===== config.mk =====
export PLATFORM = ihp-sg13g2
export DESIGN_NAME = fifo_frame_reader
export DESIGN_NICKNAME = d
export VERILOG_FILES = /design/src/rtl/fifo_frame_reader.sv
export SDC_FILE = /design/constraint.sdc
export NUM_CORES = 1
export LEC_CHECK = 0
export BUFFER_PORTS_ARGS = -buffer_cell sg13g2_buf_4
export CAP_MARGIN = 10
export CORE_UTILIZATION = 57
export CTS_CLUSTER_DIAMETER = 100
export DETAILED_ROUTE_END_ITERATION = 10
export MAX_ROUTING_LAYER = Metal4
export PLACE_DENSITY = 0.91
export SKIP_LAST_GASP = 1
export SLEW_MARGIN = 20
export SYNTH_ARGS = -nofsm -noshare
export SYNTH_HDL_FRONTEND = slang
export SYNTH_SLANG_ARGS = --single-unit

===== constraint.sdc =====
create_clock -name clk -period 3 [get_ports clk]
set_input_delay 0.9 -clock clk [delete_from_list [all_inputs] [get_ports clk]]
set_output_delay 0.9 -clock clk [all_outputs]
set_load 0.1 [all_outputs]

===== src/rtl/fifo_frame_reader.sv =====
// Pops words from a 1-cycle-latency FIFO read port into a 3-entry skid buffer and streams them as fixed-length frames.
// Define FIFO_FRAME_READER_CHECKSUM_EN to append a mod-2^DATA_WIDTH checksum word after each frame.
module fifo_frame_reader #(
    parameter int unsigned DATA_WIDTH = 16,
    parameter int unsigned FRAME_LEN  = 8
) (
    input  logic                  clk,
    input  logic                  rst,
    input  logic                  fifo_empty,
    input  logic [DATA_WIDTH-1:0] fifo_data,
    output logic                  fifo_rd_en,
    output logic [DATA_WIDTH-1:0] m_data,
    output logic                  m_valid,
    input  logic                  m_ready,
    output logic                  m_last,
    output logic [15:0]           frame_cnt,
    output logic                  busy
);

    localparam logic [15:0] LAST_IDX = 16'(FRAME_LEN - 1);

`ifdef FIFO_FRAME_READER_CHECKSUM_EN
    typedef enum logic {S_DATA, S_CSUM} state_t;
    logic [DATA_WIDTH-1:0] csum, csum_next;
`else
    typedef enum logic {S_DATA} state_t;
`endif

    state_t                state, state_next;
    logic [DATA_WIDTH-1:0] skid [3];
    logic [1:0]            head, tail, occ;
    logic                  infl;
    logic [15:0]           widx, widx_next, frame_cnt_next;
    logic                  push, pop;

    function automatic logic [1:0] wrap_inc(input logic [1:0] p);
        return (p == 2'd2) ? 2'd0 : p + 2'd1;
    endfunction

    // occ + infl counts buffer slots already claimed, so a read is only issued when its word is guaranteed a slot
    assign fifo_rd_en = !rst && !fifo_empty && (({1'b0, occ} + {2'b00, infl}) < 3'd3);
    assign push       = infl;
    assign busy       = (occ != 2'd0) || infl || (widx != 16'd0) || (state != S_DATA);

    always_ff @(posedge clk or posedge rst) begin
        if (rst) begin
            for (int unsigned i = 0; i < 3; i++) skid[i] <= '0;
            head <= '0;
            tail <= '0;
            occ  <= '0;
            infl <= 1'b0;
        end else begin
            infl <= fifo_rd_en;
            if (push) begin
                skid[tail] <= fifo_data;
                tail       <= wrap_inc(tail);
            end
            if (pop) head <= wrap_inc(head);
            case ({push, pop})
                2'b10:   occ <= occ + 2'd1;
                2'b01:   occ <= occ - 2'd1;
                default: ;
            endcase
        end
    end

    always_ff @(posedge clk or posedge rst) begin
        if (rst) begin
            state     <= S_DATA;
            widx      <= '0;
            frame_cnt <= '0;
`ifdef FIFO_FRAME_READER_CHECKSUM_EN
            csum      <= '0;
`endif
        end else begin
            state     <= state_next;
            widx      <= widx_next;
            frame_cnt <= frame_cnt_next;
`ifdef FIFO_FRAME_READER_CHECKSUM_EN
            csum      <= csum_next;
`endif
        end
    end

    always_comb begin
        state_next     = state;
        widx_next      = widx;
        frame_cnt_next = frame_cnt;
        m_valid        = 1'b0;
        m_last         = 1'b0;
        m_data         = skid[head];
        pop            = 1'b0;
`ifdef FIFO_FRAME_READER_CHECKSUM_EN
        csum_next      = csum;
        if (state == S_CSUM) begin
            // checksum word is generated here, so the skid buffer is left untouched
            m_valid = 1'b1;
            m_last  = 1'b1;
            m_data  = csum;
            if (m_ready) begin
                csum_next      = '0;
                widx_next      = '0;
                frame_cnt_next = frame_cnt + 16'd1;
                state_next     = S_DATA;
            end
        end else
`endif
        begin
            m_valid = (occ != 2'd0);
`ifndef FIFO_FRAME_READER_CHECKSUM_EN
            m_last  = m_valid && (widx == LAST_IDX);
`endif
            if (m_valid && m_ready) begin
                pop = 1'b1;
`ifdef FIFO_FRAME_READER_CHECKSUM_EN
                csum_next = csum + skid[head];
`endif
                if (widx == LAST_IDX) begin
`ifdef FIFO_FRAME_READER_CHECKSUM_EN
                    state_next = S_CSUM;
`else
                    widx_next      = '0;
                    frame_cnt_next = frame_cnt + 16'd1;
`endif
                end else begin
                    widx_next = widx + 16'd1;
                end
            end
        end
    end

endmodule

==> metrics.yaml, run 1 <==
clockBufferDepth: 2
yosysWarnings: 1
postCtsSetupRepairBufs: 0
grt_pass1_wl_um: 19270
dp_cells: 409
nets: 448
path_class: "register to output pin"
p_leak_nw: 299.0
synth_cells: 337
rows: 29
cts.sinks: 87
wirelength_um: 11760
cts_hold_buffers: 0
violations: "fanout limit"
diodes: 0
hold_viol_final: 0
final_max_slew_viol_count: 0
syn_area_per_cell_um2: 21.39
final_antenna_net_count: 0
core_area_um2: 12260
yosysSeqAreaShare_pct: 59.12
relSlewSlack_pct: 85.89
antenna_found_initial: 0
arrival_ps: 1510
status: "finished with violations"
vias: 2777
synth-seq-cells: 87
grt_max_degree: 17
via_per_inst: 6.384
hp-class: "register to register"
worstSetupStartpointType: "register"
fillerInstances: 523
nWellTaps: 0
syn_nets: 357
drive_gt1_share_pct: 18.16
worstMarginPinSlew_ps: 353.9
dieArea_um2: 21740
final_cell_mix: "87 x dfrbpq_1, 56 x buf_4, 48 x mux2_1"
dr.pass1.iters: 4
dp_slack_ps: 806.2
cts_root_buffer: "buf_4"
placed_cell_area_um2: 8110
ys_types: 29
finalNonFillerCells: 435
start_util_pct: 58.80
fp.dieW_um: 147.5
period_share_pct: 80.45
drtIter0Drc: 145
routedWlPerCell_um: 27.04
place_hpwl_um: 9016
ios: 56
cts_tree: "done"
min_period_ps: 2413
track_usage_pct: 10.79
ir_drop_uv: 5146
power.total_mw: 4.610
final_common_cell: "dfrbpq_1"
drc: 0
drv_fanout: 1
clock_latency_ps: 340
max_freq_mhz: 414.3
synth_top_area_share_pct: 59.12
synth_top_cell_by_area: "dfrbpq_1"
area_growth_pct: 18.63
tns_ps: 0
htree_levels: 4
powerDensity_nw_per_um2: 539.0
die_h_um: 147.5
port_buffers: 55
cts_buffers: 17
fin_skew_ps: 3.191
overflow: 0
finalSetupViolCount: 0
place_congestion: 0.6001
yosys-top-cells-area: "dfrbpq_1 59%, mux2_1 12%, xnor2_1 5.6%, o21ai_1 2.8%, nand2_1 2.5%"
cp-end-kind: "output pin"
grt_setup_unrepaired: "false"
cap_violations: 0
netlist_area_um2: 7209
final_area_um2: 8551
required_ps: 2100
clk_pin_slew_ps: 40
worst_slack_ps: 586.5
grt_pass1_vias: 2990
cts_resized: 0
path_max_fanout: 8
[worst max-delay path, stage by stage, from the launching register on]
cell and delay (ps):
dfrbpq_1 230, buf_1 170, buf_1 170, buf_1 190, a21oi_1 110, o21ai_1 120
buf_4 200
[layer usage]
| layer | global-route usage [%] | vias up | routed length, µm |
|---|---|---|---|
| Metal1 | - | 1443 | - |
| Metal2 | 20.38 | 1303 | 6789 |
| Metal3 | 11.70 | 31 | 4854 |
| Metal4 | 0 | 0 | 117 |
| Metal5 | - | - | 0 |
[Yosys cell counts]
library cell and instances:
a21o_1 3, xnor2_1 28, nand2b_1 1, nor4_1 1
o21ai_1 22, mux2_1 48, nor4_2 2, nor2b_1 18
and3_2 1, nor3_2 3, buf_1 11, and4_1 4
buf_8 1, nand2_1 25, buf_2 3, and3_1 2
and2_1 7, xor2_1 5, dfrbpq_1 87, or3_1 1
nor3_1 7, or4_1 4, nand3_1 12, a21oi_1 17
nand4_1 11, nand3b_1 2, or2_1 1, nor2_1 3
inv_1 7
[logic make-up after synthesis]
family / after synthesis / share of synthesized area, %
simple gates: 105 / 14.37
flops: 87 / 59.12
mux: 48 / 12.08
compound gates: 42 / 5.437
xor+xnor: 33 / 6.645
buf+inv: 22 / 2.341
[sequential cells by signal, summed over array words and instances, names as in the netlist]
| register | count |
|---|---|
| skid | 48 |
| frame_cnt | 16 |
| widx | 16 |
| head | 2 |
| occ | 2 |
| tail | 2 |
| infl | 1 |
[stage by stage]
step | util (%) | hold WS, ps
after global placement | 66.15 | 267.9
after global routing | 69.75 | 302.0
after floorplan | - | 254.6
after CTS | 69.75 | 278.2
final | 69.75 | 275.2
after detailed placement | 66.15 | 271.5
[final timing paths]
check | to | cells past startpoint | slack [ps] | startpoint
setup reg to reg | frame_cnt[12]$_DFFE_PP0P_ | 6 | 1520 | widx[10]$_DFFE_PP0P_
setup / recovery | m_data[7] | 6 | 590 | head[0]$_DFFE_PP0P_
max in group asynchronous | frame_cnt[10]$_DFFE_PP0P_ | 5 | 1490 | rst
min in group asynchronous | skid[11]$_DFFE_PP0P_ | 2 | 840 | rst
hold / removal | widx[15]$_DFFE_PP0P_ | 1 | 280 | widx[15]$_DFFE_PP0P_
hold reg to reg | widx[15]$_DFFE_PP0P_ | 1 | 280 | widx[15]$_DFFE_PP0P_
[cell type report]
cell class / instances / area [µm²] / share of cell area [%]
sequential: 87 / 4262 / 49.84
multi-input combinational: 228 / 2778 / 32.48
timing repair buffer: 87 / 1032 / 12.07
clock buffer: 17 / 391.9 / 4.583
clock inverter: 9 / 48.99 / 0.5729
inverter: 7 / 38.10 / 0.4456
[power by group]
part           switching [mW]  internal, mW  total (mW)
combinational            1.06         0.571        1.63
clock                   0.289         0.411       0.700
sequential              0.166          2.11        2.28
Power figures use the tool's default switching activity.
==> run 2: changes to the inputs <==
==> constraint.sdc (replaced) <==
create_clock -name clk -period 2.5 [get_ports clk]
set_input_delay 0.75 -clock clk [delete_from_list [all_inputs] [get_ports clk]]
set_output_delay 0.75 -clock clk [all_outputs]
set_load 0.1 [all_outputs]
==> metrics.yaml, run 2 (same netlist as run 1, synthesis figures left out) <==
path_class: "register to output pin"
powerDensity_nw_per_um2: 647.2  # +20%
relSlewSlack_pct: 85.34  # -0.54 points
cts.sinks: 87  # unchanged
crit_buf_inv: 1  # -3
fin_skew_ps: 3.228  # +0.03664 ps
ir_drop_uv: 8332  # +62%
status: "finished with violations"
grt_pass1_vias: 3027  # +1.2%
cap_violations: 0  # unchanged
cts_tree: "done"
hold_viol_final: 0  # unchanged
max_freq_mhz: 470.3
nets: 449  # +0.22%
via_per_inst: 6.401  # +0.27%
ios: 56  # unchanged
rows: 29  # unchanged
tns_ps: 0  # unchanged
htree_levels: 4  # unchanged
place_congestion: 0.6196  # +3.2%
cts_buffers: 17  # unchanged
path_cells: "or4_1, nor4_2, and2_1, buf_4"
start_util_pct: 58.80  # unchanged
clk_pin_slew_ps: 40  # about the same
grt_pass1_wl_um: 19830  # +2.9%
dieArea_um2: 21740  # unchanged
final_max_slew_viol_count: 0  # unchanged
clock_latency_ps: 330  # about the same
path_max_fanout: 6  # -2
final_cell_mix: "87 x dfrbpq_1, 56 x buf_4, 48 x mux2_1"
period_share_pct: 85.05
cts_root_buffer: "buf_4"
slowest_stage: "nor4_2"
drc: 0  # unchanged
place_hpwl_um: 9043  # +0.29%
hold_slack_ps: 280.0  # +4.758 ps
dr.pass1.iters: 4  # unchanged
nWellTaps: 0  # unchanged
track_usage_pct: 11.23  # +0.44 points
violations: "fanout limit"
cts_resized: 0  # unchanged
worstSetupStartpointType: "register"
drv_fanout: 1  # unchanged
core_area_um2: 12260  # unchanged
wirelength_um: 12200  # +3.7%
fillerInstances: 525  # +0.38%
arrival_ps: 1380  # -130 ps
port_buffers: 55  # unchanged
worstMarginPinSlew_ps: 367.5  # +13.62 ps
die_h_um: 147.5  # unchanged
postCtsSetupRepairBufs: 0  # unchanged
min_period_ps: 2126
area_growth_pct: 18.75
routedWlPerCell_um: 27.97  # +3.5%
fp.dieW_um: 147.5  # unchanged
drive_gt1_share_pct: 18.35  # +0.19 points
vias: 2791  # +0.50%
largestRegisters: "skid: 48 flops, frame_cnt: 16 flops, widx: 16 flops"
max_stage_delay_ps: 270  # +40 ps
drtIter0Drc: 144  # -0.69%
finalSetupViolCount: 0  # unchanged
grt_setup_unrepaired: "false"
regMostFlops: "skid"
cts_hold_buffers: 0  # unchanged
diodes: 0  # unchanged
clockBufferDepth: 2  # unchanged
overflow: 0  # unchanged
cp_top_family: "simple AND/OR/NAND/NOR gates"
grt_max_degree: 17  # unchanged
required_ps: 1750  # -350 ps
antenna_found_initial: 0  # unchanged
hp-class: "register to register"
largest_reg_flops: 48  # unchanged
p_leak_nw: 298.0  # -0.34%
final_common_cell: "dfrbpq_1"
cp-end-kind: "output pin"
final_antenna_net_count: 0  # unchanged
-- run 2: power breakdown --
| group | switching [mW] | internal (mW) |
|---|---|---|
| Combinational | 1.28 | 0.683 |
| Sequential | 0.199 | 2.53 |
| Clock | 0.352 | 0.493 |
| Total | 1.83 | 3.71 |
-- run 2: final timing paths --
check	start	endpoint	slack, ps	depth (start not counted)
max reg2reg	widx[8]$_DFFE_PP0P_	frame_cnt[9]$_DFFE_PP0P_	990	6
min reg2reg	widx[15]$_DFFE_PP0P_	widx[15]$_DFFE_PP0P_	280	1
min	widx[15]$_DFFE_PP0P_	widx[15]$_DFFE_PP0P_	280	1
max in group asynchronous	rst	skid[34]$_DFFE_PP0P_	1150	5
min in group asynchronous	rst	skid[41]$_DFFE_PP0P_	770	2
max	widx[8]$_DFFE_PP0P_	m_last	370	4
-- run 2: worst register-to-register path, delay by kind of cell (launching register included) --
family        cells  stage delay, ps
flops             1             210
xor+xnor          1             120
simple gates      3             690
buf+inv           2             380
-- run 2: area by class of cell --
type                            count  area [µm²]  area share (%)
Clock buffer                       17       391.9           4.578
Clock inverter                      9       48.99          0.5723
Inverter                            7       38.10          0.4451
Multi-Input combinational cell    228        2778           32.45
Sequential cell                    87        4262           49.79
Timing Repair Buffer               88        1041           12.17
-- run 2: metrics by stage --
step                      power, mW  setup WS [ps]  std cells  util (%)  instance area (µm²)
after floorplan               4.185          37.39        337         -                 7209
after global placement        4.654          621.4        410     66.23                 8119
after detailed placement      4.707          606.1        410     66.23                 8119
after CTS                     5.569          362.5        436     69.82                 8560
after global routing          5.765          236.5        436     69.82                 8560
final                         5.540          373.7        436     69.82                 8560
-- run 2: per-layer routing --
metal | part of all wire, % | up-vias | GRT usage [%] | wire length, µm
Metal2 | 58 | 1324 | 22.36 | 7102
Metal1 | - | 1441 | - | -
Metal4 | 1.1 | 0 | 0 | 138
Metal5 | 0 | - | - | 0
Metal3 | 41 | 26 | 11.30 | 4956
==> run 3: changes to the inputs <==
--- a/config.mk
+++ b/config.mk
@@ -5,6 +5,7 @@
 export SDC_FILE = /design/constraint.sdc
 export NUM_CORES = 1
 export LEC_CHECK = 0
+export ABC_AREA = 1
 export BUFFER_PORTS_ARGS = -buffer_cell sg13g2_buf_4
 export CAP_MARGIN = 10
 export CORE_UTILIZATION = 57
==> metrics.yaml, run 3 <==
synth_top_area_share_pct: 60.64  # +1.5 points
fillerInstances: 531  # +1.1%
regMostFlops: "skid"
cp_top_family: "buffers and inverters"
finalSetupViolCount: 0  # unchanged
area_growth_pct: 19.54
ir_drop_uv: 16520  # +98%
worst-path-stages: 5  # +1
drive_gt1_share_pct: 15.56  # -2.8 points
path_cells: "nor2_1, buf_1, inv_1, o21ai_1, buf_4"
hold_viol_final: 0  # unchanged
cts_root_buffer: "buf_4"
largestRegisters: "skid: 48 flops, frame_cnt: 16 flops, widx: 16 flops"
final_max_slew_viol_count: 0  # unchanged
final_antenna_net_count: 0  # unchanged
synth_cells: 416  # +23%
track_usage_pct: 10.83  # -0.40 points
intPower_mw: 3.519  # -5.1%
final_common_cell: "nand2_1"
slowest_stage: "nor2_1"
grt_max_degree: 17  # unchanged
fp.dieW_um: 146.0  # -0.96%
place_hpwl_um: 9180  # +1.5%
yosys-top-cells-area: "dfrbpq_1 61%, nand2_1 11%, o21ai_1 7.4%, xnor2_1 3.9%, inv_1 3.3%"
r2r_end: "frame_cnt[15]$_DFFE_PP0P_"
ios: 56  # unchanged
netlist_area_um2: 7029  # -2.5%
clock_latency_ps: 330  # about the same
power.total_mw: 5.284  # -4.6%
final_cell_mix: "105 x nand2_1, 87 x dfrbpq_1, 57 x o21ai_1"
drv_fanout: 1  # unchanged
arrival_ps: 1400  # +20 ps
required_ps: 1750  # about the same
wirelength_um: 11650  # -4.5%
overflow: 0  # unchanged
postCtsSetupRepairBufs: 0  # unchanged
clockBufferDepth: 2  # unchanged
syn_nets: 436  # +22%
synth_common_cells: "105 x nand2_1, 87 x dfrbpq_1, 57 x o21ai_1"
dr.pass1.iters: 4  # unchanged
path_max_fanout: 8  # +2
start_util_pct: 58.08  # -0.72 points
cts_buffers: 17  # unchanged
hold_slack_ps: 285.4  # +5.398 ps
cts.sinks: 87  # unchanged
core_area_um2: 12100  # -1.3%
status: "finished with violations"
synth-simple-area-share_pct: 20.83  # +6.5 points
worstSetupStartpointType: "register"
cp-startpoint: "head[1]$_DFFE_PP0P_"
rows: 29  # unchanged
cts_hold_buffers: 0  # unchanged
cp-end-kind: "output pin"
synth_xor_area_share_pct: 4.956  # -1.7 points
via_per_inst: 5.829  # -8.9%
drtIter0Drc: 172  # +19%
clk_pin_slew_ps: 30  # about the same
cap_violations: 0  # unchanged
nWellTaps: 0  # unchanged
muxShareOfSynthArea_pct: 0  # -12 points
routedWlPerCell_um: 22.67  # -19%
reg2regPathDepth: 9  # +3
max_stage_delay_ps: 290  # +20 ps
diodes: 0  # unchanged
yosysSeqAreaShare_pct: 60.64  # +1.5 points
period_share_pct: 85.83  # +0.77 points
synth_comb_area_leader: "simple AND/OR/NAND/NOR gates"
worstMarginPinSlew_ps: 347.8  # -19.75 ps
place_congestion: 0.6418  # +3.6%
min_period_ps: 2146  # +19.36 ps
port_buffers: 55  # unchanged
yosysWarnings: 1  # unchanged
min_path_cells: 1  # unchanged
dieArea_um2: 21330  # -1.9%
p_seq_share_pct: 51.3  # +2.0 points
drc: 0  # unchanged
ys_types: 22  # -24%
grt_pass1_wl_um: 19090  # -3.7%
switching_power_mw: 1.765  # -3.7%
synth_ff_type: "dfrbpq_1"
yosysMostFrequentCell: "nand2_1"
violations: "fanout limit"
synth_compound_area_share_pct: 8.594  # +3.2 points
clockPowerShare_pct: 15.8  # +0.5 points
cts_resized: 0  # unchanged
powerDensity_nw_per_um2: 628.9  # -2.8%
max_freq_mhz: 466.1  # -0.90%
relSlewSlack_pct: 86.13  # +0.79 points
swShare_pct: 33.39  # +0.34 points
htree_levels: 4  # unchanged
vias: 2996  # +7.3%
fin_skew_ps: 2.579  # -0.6486 ps
path_class: "register to output pin"
die_h_um: 146.0  # -0.96%
grt_setup_unrepaired: "false"
worst_r2r_startpoint: "widx[7]$_DFFE_PP0P_"
p_leak_nw: 295.2  # -0.92%
synth_top_cell_by_area: "dfrbpq_1"
synth-seq-cells: 87  # unchanged
combPwrFrac_pct: 32.9  # -2.6 points
rrSetupSlack_ps: 910  # -80 ps
nets: 527  # +17%
cp-endpoint: "m_data[11]"
cts_tree: "done"
syn_area_per_cell_um2: 16.90  # -21%
crit_buf_inv: 3  # +2
tns_ps: 0  # unchanged
largest_reg_flops: 48  # unchanged
grt_pass1_vias: 3079  # +1.7%
antenna_found_initial: 0  # unchanged
hp-class: "register to register"
-- run 3: cell count changes after synthesis, sizes merged, moves of 5 or more --
cell   before  now
inv         7   43
nor2        3   20
nor3       10    5
xnor2      28   19
nand2      25  106
mux2       48    0
nand3      12   23
nor2b      18    9
a21oi      17    6
o21ai      22   57
-- run 3: cells by family (layout without fill, tap and decap cells) --
| group | after synthesis | after routing |
|---|---|---|
| and+or+nand+nor | 180 | 180 |
| buffers and inverters | 59 | 157 |
| AOI/OAI and AO/OA | 66 | 66 |
| DFF | 87 | 87 |
| xor gates and xnor gates | 24 | 24 |
-- run 3: power groups by stage --
stage | clock network (mW) | registers (mW) | logic [mW]
after floorplan | 0 | 2.68 | 1.27
after global placement | 0 | 2.71 | 1.70
after detailed placement | 0 | 2.73 | 1.74
after CTS | 0.845 | 2.71 | 1.75
after global routing | 0.904 | 2.75 | 1.87
final | 0.834 | 2.71 | 1.74
-- run 3: worst reg2reg max path: stages, from the launching register on --
cell	delay, ps
dfrbpq_1	190
inv_1	70
nand4_1	120
nor3_1	250
nand2_1	120
nor3_2	200
nand3_1	180
nor2b_1	150
nand2b_1	100
xnor2_1	100
-- run 3: per-stage QoR --
stage	std cells	cell area, µm²	setup slack (ps)	utilization (%)
floorplan	416	7040	75.84	-
global placement	488	7962	412.0	65.79
detailed placement	488	7962	379.4	65.79
CTS	514	8402	309.6	69.43
global route	514	8402	191.5	69.43
finish	514	8402	354.3	69.43
-- run 3: layer usage --
| metal | vias to the layer above | wire (µm) | track usage (%) |
|---|---|---|---|
| Metal1 | 1597 | - | - |
| Metal2 | 1347 | 6617 | 21.23 |
| Metal3 | 52 | 4790 | 11.16 |
| Metal4 | 0 | 244 | 0 |
| Metal5 | - | 0 | - |
-- run 3: how the worst min path moves through the flow --
stage                                      end            startpoint
after floorplan           widx[10]$_DFFE_PP0P_  widx[10]$_DFFE_PP0P_
after global placement    widx[15]$_DFFE_PP0P_  widx[15]$_DFFE_PP0P_
after detailed placement  widx[10]$_DFFE_PP0P_  widx[10]$_DFFE_PP0P_
after CTS                 widx[10]$_DFFE_PP0P_  widx[10]$_DFFE_PP0P_
after global routing      widx[10]$_DFFE_PP0P_  widx[10]$_DFFE_PP0P_
final                     widx[10]$_DFFE_PP0P_  widx[10]$_DFFE_PP0P_
-- run 3: final cells by class --
type	count	area, µm²	area share (%)
Clock buffer	17	391.9	4.664
Timing Repair Buffer	88	1038	12.35
Clock inverter	9	48.99	0.5830
Multi-Input combinational cell	270	2422	28.83
Sequential cell	87	4262	50.72
Inverter	43	239.5	2.850
